**src/rtl/spi_ram_arbiter.sv**
```systemverilog
// Arbitrates one single-port RAM between an SPI side and a local user side.
// Optional stall statistics counter is built only when SPI_ARB_STAT_EN is defined.
//
// state   | meaning
// IDLE    | no owner; picks next owner, SPI wins a tie unless it owned last
// SPI_OWN | SPI side owns the RAM; spi_gnt follows spi_req
// USR_OWN | user side owns the RAM; usr_gnt follows usr_req
module spi_ram_arbiter #(
  parameter int ADDR_W    = 12,
  parameter int DATA_W    = 8,
  parameter int RAM_LAT   = 1,
  parameter int MAX_BURST = 16
) (
  input  logic              clk_25m,
  input  logic              rst_n,
  input  logic              spi_req,
  input  logic              spi_wr,
  input  logic [ADDR_W-1:0] spi_addr,
  input  logic [DATA_W-1:0] spi_wdata,
  output logic              spi_gnt,
  output logic              spi_rvalid,
  input  logic              usr_req,
  input  logic              usr_wr,
  input  logic [ADDR_W-1:0] usr_addr,
  input  logic [DATA_W-1:0] usr_wdata,
  output logic              usr_gnt,
  output logic              usr_rvalid,
  output logic [DATA_W-1:0] rdata,
  output logic              ram_en,
  output logic              ram_we,
  output logic [ADDR_W-1:0] ram_addr,
  output logic [DATA_W-1:0] ram_wdata,
  input  logic [DATA_W-1:0] ram_rdata,
  output logic [15:0]       conflict_cnt
);

  typedef enum logic [1:0] {IDLE = 2'd0, SPI_OWN = 2'd1, USR_OWN = 2'd2} state_t;

  state_t             state;
  logic               last_usr;
  logic [7:0]         burst_cnt;
  logic [RAM_LAT-1:0] tag_v;
  logic [RAM_LAT-1:0] tag_usr;
  logic               at_limit;

  assign spi_gnt   = (state == SPI_OWN) & spi_req;
  assign usr_gnt   = (state == USR_OWN) & usr_req;
  assign ram_en    = spi_gnt | usr_gnt;
  assign ram_we    = spi_gnt ? spi_wr : (usr_gnt & usr_wr);
  assign ram_addr  = spi_gnt ? spi_addr  : (usr_gnt ? usr_addr  : '0);
  assign ram_wdata = spi_gnt ? spi_wdata : (usr_gnt ? usr_wdata : '0);
  assign at_limit  = (burst_cnt == 8'(MAX_BURST - 1));

  always_ff @(posedge clk_25m or negedge rst_n) begin
    if (!rst_n) begin
      state     <= IDLE;
      last_usr  <= 1'b1;
      burst_cnt <= 8'd0;
    end else begin
      case (state)
        IDLE: begin
          burst_cnt <= 8'd0;
          if (spi_req && (!usr_req || last_usr)) state <= SPI_OWN;
          else if (usr_req)                      state <= USR_OWN;
        end
        SPI_OWN: begin
          if (!spi_req) begin
            burst_cnt <= 8'd0;
            last_usr  <= 1'b0;
            state     <= usr_req ? USR_OWN : IDLE;
          end else if (at_limit) begin
            burst_cnt <= 8'd0;
            if (usr_req) begin
              last_usr <= 1'b0;
              state    <= USR_OWN;
            end
          end else begin
            burst_cnt <= burst_cnt + 8'd1;
          end
        end
        USR_OWN: begin
          if (!usr_req) begin
            burst_cnt <= 8'd0;
            last_usr  <= 1'b1;
            state     <= spi_req ? SPI_OWN : IDLE;
          end else if (at_limit) begin
            burst_cnt <= 8'd0;
            if (spi_req) begin
              last_usr <= 1'b1;
              state    <= SPI_OWN;
            end
          end else begin
            burst_cnt <= burst_cnt + 8'd1;
          end
        end
        default: state <= IDLE;
      endcase
    end
  end

  // Each read carries its owner tag down the pipe so late returns survive ownership changes.
  always_ff @(posedge clk_25m or negedge rst_n) begin
    if (!rst_n) begin
      tag_v   <= '0;
      tag_usr <= '0;
    end else begin
      tag_v[0]   <= ram_en & ~ram_we;
      tag_usr[0] <= usr_gnt;
      for (int i = 1; i < RAM_LAT; i++) begin
        tag_v[i]   <= tag_v[i-1];
        tag_usr[i] <= tag_usr[i-1];
      end
    end
  end

  assign spi_rvalid = tag_v[RAM_LAT-1] & ~tag_usr[RAM_LAT-1];
  assign usr_rvalid = tag_v[RAM_LAT-1] &  tag_usr[RAM_LAT-1];
  assign rdata      = (spi_rvalid | usr_rvalid) ? ram_rdata : '0;

`ifdef SPI_ARB_STAT_EN
  logic stall;
  assign stall = (spi_req & ~spi_gnt) | (usr_req & ~usr_gnt);

  always_ff @(posedge clk_25m or negedge rst_n) begin
    if (!rst_n)                                 conflict_cnt <= 16'h0000;
    else if (stall && conflict_cnt != 16'hFFFF) conflict_cnt <= conflict_cnt + 16'h0001;
  end
`else
  assign conflict_cnt = 16'h0000;
`endif

endmodule

```
**config.mk**
```make
export PLATFORM = asap7
export DESIGN_NAME = spi_ram_arbiter
export DESIGN_NICKNAME = d
export VERILOG_FILES = /design/src/rtl/spi_ram_arbiter.sv
export SDC_FILE = /design/constraint.sdc
export NUM_CORES = 1
export LEC_CHECK = 0
export BUFFER_PORTS_ARGS = -buffer_cell BUFx4_ASAP7_75t_R
export CELL_PAD_IN_SITES_DETAIL_PLACEMENT = 0
export CELL_PAD_IN_SITES_GLOBAL_PLACEMENT = 1
export CORE_MARGIN = 2
export CORE_UTILIZATION = 30
export CORNER = TC
export DETAILED_ROUTE_END_ITERATION = 12
export PLACE_DENSITY = 0.87
export SETUP_SLACK_MARGIN = 2.0
export SLEW_MARGIN = 25
export SYNTH_ARGS = -nofsm -noshare
export SYNTH_HDL_FRONTEND = slang
export SYNTH_SLANG_ARGS = --single-unit
```
**constraint.sdc**
```tcl
# times in ps, capacitances in fF
create_clock -name clk_25m -period 510 [get_ports clk_25m]
set_input_delay 25.5 -clock clk_25m [delete_from_list [all_inputs] [get_ports clk_25m]]
set_output_delay 25.5 -clock clk_25m [all_outputs]
set_load 1 [all_outputs]
```
==> results.toml, run 1 <==
[layout]
seqCellArea_sq_um = 4.93
syn_to_final_growth_pct = 66.9
num_antenna_cells = 0
nNetsFinal = 276
drive_above_1_share_pct = 54.8
multiInputGateArea_sq_um = 8.62
n_fill_cell = 279

[clock_tree]
cts_resized = 0
cts_root_buf = "BUFx2"
cts_buffer_depth = 2
cts_tree = "done"
clkSinkCount = 13
cts_setup_buffers = 0
numCtsBuffers = 3
h-tree-depth = 1
clk_pin_slew_ps = 24
clock_latency_ps = 42

[floorplanning]
die_area_sq_um = 126
row_count = 26
die_h_um = 11.2
initial_core_util_pct = 31.1
num_io_pins = 104
die_w_um = 11.2
coreArea_sq_um = 50.0

[critical_path]
critical_path.max_fanout = 25
rr_startpoint = "state[1]$_DFFE_PN0P_"
reg2reg_to = "burst_cnt[7]$_DFFE_PN0P_"
startpoint_type = "flip-flop"
rrSetupSlack_ps = 195
reg2reg_depth = 4
arrival_ps = 307
cp.required_ps = 485
worst_setup_path_end_kind = "primary output"
crit_type = "reg -> out"

[status]
status = "completed"

[detailed_routing]
routedWlPerCell_um = 2.07
wl_um = 566
drt-initial-drc-count = 36
dr_total_vias = 1610
drtPass1Iterations = 3
drc = 0
vias_per_cell = 5.90
detail-route-antenna-nets = 0

[sta]
maxSlewHeadroom_pct = 49.7
final_max_slew_viol_count = 0
setup_tns_ps = 0
timing.fmax_mhz = 3010
finalSetupViolCount = 0
rsz0062_at_grt = "false"
finalHoldViolations = 0
period_needed_ps = 333
fin_ws_ps = 177
finalCritPeriodShare_pct = 65.2
hold_slack_ps = 2.84
worst_slew_pin_slew_ps = 161
fin_skew_ps = 3.24

[global_route]
grt_pass1_vias = 1563
grtUsageTotal_pct = 5.31
grt_max_degree = 26
overflow = 0
grt_pass1_wl_um = 844

[placed_design]
hpwl_um = 473
place_ws_ps = 199
place_congestion = 0.533
portBuffers = 87

[job]
cap_violations = 0

[power_and_ir_drop]
internal-power_mw = 0.0673
ir_worst_vdd_v = 0.00112
powerDensity_nw_per_um2 = 4060
switching_share_pct = 36.2
pwr-share-comb_pct = 54.7
seqPwrFrac_pct = 28.6
p_clk_share_pct = 16.7
design_power_total_mw = 0.105
p_leak_nw = 23.1
switching_power_mw = 0.0382

[worst_hold_path]
hold_depth = 2
worstHoldStart = "spi_req"
min_path_type = "in -> reg"
hold_path_end = "state[1]$_DFFE_PN0P_"

[synth]
syn_inst = 123
yosys_warnings = 1
yosysUniqueCellTypes = 27
ys_seq_elements = 13
synth.avg_cell_area_sq_um = 0.127
yosysTopAreaCell = "DFFASRHQNx1"
synth_flop_cell = "DFFASRHQNx1"
synth.yosys.seq_area_share_pct = 31.6
synth_top_area_share_pct = 31.6
synth.area.top_cells = "DFFASRHQNx1, AO32x1, BUFx2, AND2x2, AND3x1"
syn_area_sq_um = 15.6
async_flop_share_pct = 100
[metrics by stage]
| stage | instance area, sq um | utilization (%) | std cells |
|---|---|---|---|
| floorplan | 16.8 | - | 150 |
| global placement | 25.5 | 50.9 | 266 |
| detailed placement | 25.5 | 50.9 | 266 |
| CTS | 26.0 | 51.9 | 273 |
| global route | 26.0 | 51.9 | 273 |
| finish | 26.0 | 51.9 | 273 |
[layer usage]
metal / track usage, % / wire length, um / vias to the layer above
M1: - / - / 614
M2: 10.8 / 194 / 803
M3: 8.45 / 206 / 133
M4: 2.81 / 74 / 60
M5: 4.51 / 90 / 0
M6: 0 / 0 / 0
M7: 0 / 0 / -
[state kept, by name, indices dropped and copies added (netlist names)]
name and cells:
burst_cnt 8, last_usr 1, tag_v 1, state 2, tag_usr 1
[power by group through the flow]
| stage | logic (mW) | registers, mW | clock network, mW |
|---|---|---|---|
| 6_report | 0.0577 | 0.0302 | 0.0176 |
| 5_1_grt | 0.0607 | 0.0306 | 0.0191 |
| 4_1_cts | 0.0580 | 0.0302 | 0.0177 |
| 3_5_place_dp | 0.0575 | 0.0308 | 0 |
| 3_3_place_gp | 0.0573 | 0.0309 | 0 |
| 2_1_floorplan | 0.0349 | 0.0289 | 0 |
[repair_timing]
item / CTS / global route
setup endpoints to repair: 0 / 0
hold buffers: 3 / 0
hold endpoints to repair: 13 / 0
[how the worst max path moves through the flow]
stage | startpoint | endpoint | slack, ps | cells past startpoint
finish | state[1]$_DFFE_PN0P_ | ram_we | 177 | 5
global route | state[1]$_DFFE_PN0P_ | ram_we | 162 | 5
CTS | state[1]$_DFFE_PN0P_ | ram_we | 176 | 5
detailed placement | state[1]$_DFFE_PN0P_ | burst_cnt[7]$_DFFE_PN0P_ | 199 | 4
global placement | state[1]$_DFFE_PN0P_ | burst_cnt[7]$_DFFE_PN0P_ | 201 | 4
floorplan | state[0]$_DFFE_PN0P_ | burst_cnt[7]$_DFFE_PN0P_ | 271 | 4
[critical path: stages, from the launching register on]
cell         delay (ps)
DFFASRHQNx1          80
INVx1                75
AND2x2               53
AOI22x1              19
INVx1                11
BUFx4                27
[Yosys cell counts (2+ instances only)]
library cell   n
NOR2x1         3
NAND2x1        2
AO32x1        20
XOR2x2         3
OR5x1          2
OR3x1          2
INVx1          6
AND3x1         6
DFFASRHQNx1   13
AO21x1         4
OA211x2        2
AND4x1         2
BUFx2         23
OR4x1          2
AND2x2        17
AOI221x1       2
OAI21x1        4
[cell usage in the layout, fill, tap and decap left out, types with 2 or more instances in the layout]
cell,instances
AND2x2,17
AND3x1,6
AND4x1,2
AO21x1,4
AO32x1,20
AOI221x1,2
BUFx2,7
BUFx4,87
DFFASRHQNx1,13
INVx1,6
NAND2x1,2
NOR2x1,3
OA211x2,2
OAI21x1,4
OR3x1,2
OR4x1,2
OR5x1,2
TIEHIx1,13
TIELOx1,16
XOR2x2,3
[logic make-up (layout without fill, tap and decap cells)]
group           Yosys count  after routing  share of synthesized area (%)
buf+inv                  29            100                           12.5
simple gates             41             41                           25.4
other cells               2             29                          0.562
xor+xnor                  3              3                           3.09
compound gates           35             35                           26.9
flops                    13             13                           31.6
[layout make-up]
cell class                 count  area share, %
sequential                    13           19.0
inverter                       6           1.01
tap                           52           5.84
tie                           29           4.88
timing repair buffer          90           35.0
clock buffer                   4           1.12
multi-input combinational     79           33.2
(Power assumes the default switching activity.)
==> inputs of run 2 (changes only) <==
--- a/config.mk
+++ b/config.mk
@@ -5,6 +5,7 @@
 export SDC_FILE = /design/constraint.sdc
 export NUM_CORES = 1
 export LEC_CHECK = 0
+export ABC_AREA = 1
 export BUFFER_PORTS_ARGS = -buffer_cell BUFx4_ASAP7_75t_R
 export CELL_PAD_IN_SITES_DETAIL_PLACEMENT = 0
 export CELL_PAD_IN_SITES_GLOBAL_PLACEMENT = 1
@@ -12,7 +13,7 @@
 export CORE_UTILIZATION = 30
 export CORNER = TC
 export DETAILED_ROUTE_END_ITERATION = 12
-export PLACE_DENSITY = 0.87
+export PLACE_DENSITY = 0.82
 export SETUP_SLACK_MARGIN = 2.0
 export SLEW_MARGIN = 25
 export SYNTH_ARGS = -nofsm -noshare
==> constraint.sdc (replaced) <==
# times in ps, capacitances in fF
create_clock -name clk_25m -period 340 [get_ports clk_25m]
set_input_delay 17 -clock clk_25m [delete_from_list [all_inputs] [get_ports clk_25m]]
set_output_delay 17 -clock clk_25m [all_outputs]
set_load 1 [all_outputs]
==> run 2 against run 1 <==
Cell count is 13% higher. Final area is 11% higher. Via count increased by 9.2%. Combinational power increased to 3.4 times the previous value. Worst setup slack worse by 120 ps. Critical path depth unchanged. Count of clock-buffer cells in the layout stayed put. Worst hold slack gained 7.4 ps. Sequential share of layout area is 1.9 points lower.
==> results.toml, run 2 <==
[worst_hold_path]
hold_depth = 3
min_path_type = "in -> reg"
worstHoldStart = "usr_wr"
hold_path_end = "tag_v$_DFF_PN0_"

[layout]
nNetsFinal = 307
final_cell_mix = "BUFx4, NOR2x1, AO32x1"
drive_above_1_share_pct = 44.8
largest_reg_flops = 8
top_regs = "burst_cnt: 8 flops, state: 2 flops"
num_antenna_cells = 0
syn_to_final_growth_pct = 53.8
regMostFlops = "burst_cnt"
n_fill_cell = 361
layout_commonest_cell = "BUFx4"

[synth]
synth_common_cells = "BUFx2, NOR2x1, AO32x1"
synth_flop_cell = "DFFASRHQNx1"
syn_inst = 157
synth.yosys.seq_area_share_pct = 26.2
synth.avg_cell_area_sq_um = 0.120
yosys_warnings = 1
yosysMostFrequentCell = "BUFx2"
synth.area.top_cells = "DFFASRHQNx1, AO32x1, NOR2x1, BUFx2, OAI21x1"
yosysTopAreaCell = "DFFASRHQNx1"
async_flop_share_pct = 100
synth_top_area_share_pct = 26.2
yosysUniqueCellTypes = 31
ys_seq_elements = 13
syn_area_sq_um = 18.8

[sta]
finalCritPeriodShare_pct = 82.7
finalSetupViolCount = 0
worst_slew_pin_slew_ps = 108
maxSlewHeadroom_pct = 66.2
finalHoldViolations = 0
period_needed_ps = 281
setup_tns_ps = 0
timing.fmax_mhz = 3550
rsz0062_at_grt = "false"
final_max_slew_viol_count = 0
fin_skew_ps = 3.32

[critical_path]
cp.required_ps = 323
crit_type = "reg -> out"
rrSetupSlack_ps = 77
reg2reg_to = "burst_cnt[4]$_DFFE_PN0P_"
critical_path.max_fanout = 6
rr_startpoint = "state[1]$_DFFE_PN0P_"
worst_setup_path_end_kind = "primary output"
reg2reg_depth = 6
startpoint_type = "flip-flop"
arrival_ps = 264

[detailed_routing]
routedWlPerCell_um = 2.01
vias_per_cell = 5.71
drt-initial-drc-count = 55
detail-route-antenna-nets = 0
drtPass1Iterations = 4
dr_total_vias = 1758
wl_um = 620
drc = 0

[power_and_ir_drop]
p_leak_nw = 24.9
ir_worst_vdd_v = 0.00253
powerDensity_nw_per_um2 = 10100
design_power_total_mw = 0.291

[clock_tree]
cts_root_buf = "BUFx2"
hold_buffers = 2
clock_latency_ps = 42
numCtsBuffers = 3
cts_setup_buffers = 0
cts_buffer_depth = 2
cts_tree = "done"
clk_pin_slew_ps = 24
clkSinkCount = 13
h-tree-depth = 1
cts_resized = 0

[floorplanning]
initial_core_util_pct = 31.8
die_h_um = 11.9
coreArea_sq_um = 59.2
die_w_um = 11.9
row_count = 28
die_area_sq_um = 142
num_io_pins = 104

[status]
status = "completed"

[global_route]
overflow = 0
grtUsageTotal_pct = 5.01
grt_max_degree = 27
grt_pass1_wl_um = 894
grt_pass1_vias = 1679

[job]
cap_violations = 0

[placed_design]
hpwl_um = 536
portBuffers = 87
place_congestion = 0.519
[run 2: changes by cell type after synthesis, sizes merged, moves of 6 or more]
cell	delta
NAND2	+8
AOI21	+6
INV	+13
AND2	-14
NOR2	+21
[run 2: kinds of logic after synthesis]
kind of cell	count (synthesis)	share of synthesized area [%]
AND/OR/NAND/NOR	47	25.6
AO/OA/AOI/OAI	44	26.9
buffers and inverters	46	16.6
other	2	0.465
XOR/XNOR	5	4.34
flip-flops	13	26.2
[run 2: critical path, stage by stage, from the launching register on]
cell and delay [ps]:
DFFASRHQNx1 88, INVx3 21, AND3x1 41, NOR2x2 30, INVx3 16, BUFx4 26
[run 2: cell type report]
type                    count  area [sq um]  share of cell area, %
repair buffers             91          9.20                   31.8
inverters                  19         0.948                   3.27
tie cells                  29          1.27                   4.38
well taps                  56          1.63                   5.64
clock buffers               4         0.292                   1.01
flip-flops and latches     13          4.93                   17.0
multi-input cells          96          10.7                   36.9
[run 2: metal layers]
metal / wire length, um / track usage, % / vias to the layer above / part of all wire (%)
M1: - / - / 678 / -
M5: 118 / 4.84 / 0 / 19
M4: 68 / 1.81 / 73 / 11
M2: 203 / 10.2 / 859 / 33
M7: 0 / 0 / - / 0
M3: 229 / 8.21 / 148 / 37
M6: 0 / 0 / 0 / 0
[run 2: worst max-delay path by stage]
stage,start,end,slack (ps),cells past startpoint
2_1_floorplan,state[1]$_DFFE_PN0P_,burst_cnt[1]$_DFFE_PN0P_,92,7
3_3_place_gp,state[1]$_DFFE_PN0P_,burst_cnt[1]$_DFFE_PN0P_,78,6
3_5_place_dp,state[1]$_DFFE_PN0P_,burst_cnt[1]$_DFFE_PN0P_,75,6
4_1_cts,state[1]$_DFFE_PN0P_,ram_en,56,5
5_1_grt,state[1]$_DFFE_PN0P_,ram_en,49,5
6_report,state[1]$_DFFE_PN0P_,ram_en,59,5
[run 2: power breakdown]
part	leakage (nW)	total, mW	switching (mW)	internal (mW)
Clock	0.273	0.0270	0.0151	0.0120
Combinational	22.7	0.198	0.0958	0.102
Sequential	1.96	0.0665	0.0183	0.0481
Total	24.9	0.291	0.129	0.162
[run 2: metrics by stage]
stage	cells	worst slack [ps]	util (%)	area (sq um)	hold slack (ps)
after CTS	308	55.8	48.9	29.0	9.72
after floorplan	184	91.6	-	20.0	-9.67
after global routing	308	49.3	48.9	29.0	9.82
after detailed placement	302	75.3	48.2	28.5	23.6
after global placement	302	78.2	48.2	28.5	23.4
final	308	58.7	48.9	29.0	10.2
==> inputs of run 3 (changes only) <==
==> constraint.sdc (replaced) <==
# times in ps, capacitances in fF
create_clock -name clk_25m -period 280 [get_ports clk_25m]
set_input_delay 14 -clock clk_25m [delete_from_list [all_inputs] [get_ports clk_25m]]
set_output_delay 14 -clock clk_25m [all_outputs]
set_load 1 [all_outputs]
==> run 3 against run 2 <==
Total power up 30%. Largest cell class unchanged. Cell count is 3.6% higher. Flip-flop and latch count stayed put. Clock power increased by 19%. Final area up 3.8%.
==> results.toml, run 3 (synthesized netlist as in run 2, its figures left out) <==
[critical_path]
crit_type = "reg -> out"
critical_path.max_fanout = 23
reg2reg_to = "burst_cnt[7]$_DFFE_PN0P_"
crit_path_max_incr_delay_ps = 67
rrSetupSlack_ps = 29
startpoint_type = "flip-flop"
cp.required_ps = 266
rr_startpoint = "state[0]$_DFFE_PN0P_"
reg2reg_depth = 6
arrival_ps = 252
worst_setup_path_end_kind = "primary output"
crit_chain = "INVx2, AND3x4, NOR2x2, INVx3, BUFx4"
crit_slowest_cell = "DFFASRHQNx1"

[worst_hold_path]
worstHoldStart = "usr_wr"
min_path_type = "in -> reg"
hold_depth = 3
hold_path_end = "tag_v$_DFF_PN0_"

[global_route]
grt_max_degree = 27
grt_pass1_wl_um = 900
grt_pass1_vias = 1689
overflow = 0
grtUsageTotal_pct = 5.05

[layout]
largest_reg_flops = 8
multiInputGateArea_sq_um = 10.8
utilization_pct = 50.8
drive_above_1_share_pct = 47.9
num_antenna_cells = 0
layout_commonest_cell = "BUFx4"
syn_to_final_growth_pct = 59.6
nNetsFinal = 318
final_cell_mix = "BUFx4, NOR2x1, AO32x1"
n_fill_cell = 339
seqCellArea_sq_um = 4.93
regMostFlops = "burst_cnt"
top_regs = "burst_cnt: 8 flops, state: 2 flops"
final_cell_area_sq_um = 30.0

[detailed_routing]
wl_um = 622
routedWlPerCell_um = 1.95
vias_per_cell = 5.74
detail-route-antenna-nets = 0
wl_m2_um = 205
drc = 0
drtPass1Iterations = 4
drt-initial-drc-count = 69
dr_total_vias = 1830
wl_m4_um = 71
dr_wl_m3_um = 230

[job]
cap_violations = 0

[floorplanning]
initial_core_util_pct = 31.8
row_count = 28
die_h_um = 11.9
die_w_um = 11.9
num_io_pins = 104
die_area_sq_um = 142
coreArea_sq_um = 59.2

[sta]
finalSetupViolCount = 0
fin_skew_ps = 2.90
setup_tns_ps = 0
final_max_slew_viol_count = 0
period_needed_ps = 266
rsz0062_at_grt = "false"
finalCritPeriodShare_pct = 95.1
timing.fmax_mhz = 3750
finalHoldViolations = 0
maxSlewHeadroom_pct = 66.7
worst_slew_pin_slew_ps = 106

[placed_design]
hpwl_um = 539
portBuffers = 87
place_congestion = 0.508
dpl-instance-area_sq_um = 28.9

[power_and_ir_drop]
design_power_total_mw = 0.379
powerDensity_nw_per_um2 = 12600
p_leak_nw = 26.8
ir_worst_vdd_v = 0.00314

[clock_tree]
h-tree-depth = 1
cts_root_buf = "BUFx2"
numCtsBuffers = 3
cts_buffer_depth = 2
cts_tree = "done"
clk_pin_slew_ps = 24
clkSinkCount = 13
clock_latency_ps = 41

[status]
status = "completed"
-- run 3: changes by cell type in the layout (fill, tap and decap cells not counted) --
| cell | change |
|---|---|
| BUFx3 | +10 |
| AND3x1 | -1 |
| AND3x2 | +1 |
| BUFx6f | +1 |
| NOR2x1 | -1 |
| NOR2x2 | +1 |
-- run 3: worst max-delay path by stage --
stage	startpoint	to	cells past startpoint
floorplan	state[1]$_DFFE_PN0P_	burst_cnt[1]$_DFFE_PN0P_	7
global placement	state[1]$_DFFE_PN0P_	burst_cnt[4]$_DFFE_PN0P_	6
detailed placement	state[1]$_DFFE_PN0P_	burst_cnt[4]$_DFFE_PN0P_	6
CTS	state[0]$_DFFE_PN0P_	ram_addr[0]	5
global route	state[1]$_DFFE_PN0P_	ram_en	6
finish	state[0]$_DFFE_PN0P_	ram_en	5
-- run 3: power breakdown --
part | switching (mW) | total [mW] | leakage (nW) | internal (mW)
clock | 0.0175 | 0.0320 | 0.273 | 0.0145
combinational | 0.125 | 0.269 | 24.5 | 0.144
sequential | 0.0192 | 0.0776 | 1.96 | 0.0584
total | 0.162 | 0.379 | 26.8 | 0.217
-- run 3: through the flow --
| stage | hold slack (ps) | std cells | setup WS (ps) |
|---|---|---|---|
| floorplan | -12.7 | 184 | 31.6 |
| global placement | 20.4 | 306 | 19.7 |
| detailed placement | 20.5 | 306 | 14.6 |
| CTS | 8.50 | 314 | -3.90 |
| global route | 8.97 | 319 | 3.43 |
| finish | 8.49 | 319 | 13.6 |
-- run 3: what timing repair did --
item,CTS,global route
setup buffers,2,5
gates resized for setup,1,3
endpoints found under the setup margin,21,21
hold buffers,2,0
hold endpoints to repair,13,0
-- run 3: worst max-delay path: cells and delay by family (launching register included) --
kind,cells,cell delay [ps]
flip-flops,1,67
buffers and inverters,3,65
AND/OR/NAND/NOR,2,75
-- run 3: routing by layer --
| layer | track usage [%] | part of all wire, % | up-vias |
|---|---|---|---|
| M7 | 0 | 0 | - |
| M4 | 2.01 | 11 | 71 |
| M6 | 0 | 0 | 0 |
| M1 | - | - | 700 |
| M2 | 10.3 | 33 | 914 |
| M5 | 4.55 | 18 | 0 |
| M3 | 8.34 | 37 | 145 |
-- run 3: layout make-up --
class | count | share of cell area (%)
timing repair buffer | 102 | 34.0
tie | 29 | 4.22
clock buffer | 4 | 0.970
inverter | 19 | 3.15
sequential | 13 | 16.4
tap | 56 | 5.43
multi-input combinational | 96 | 35.8
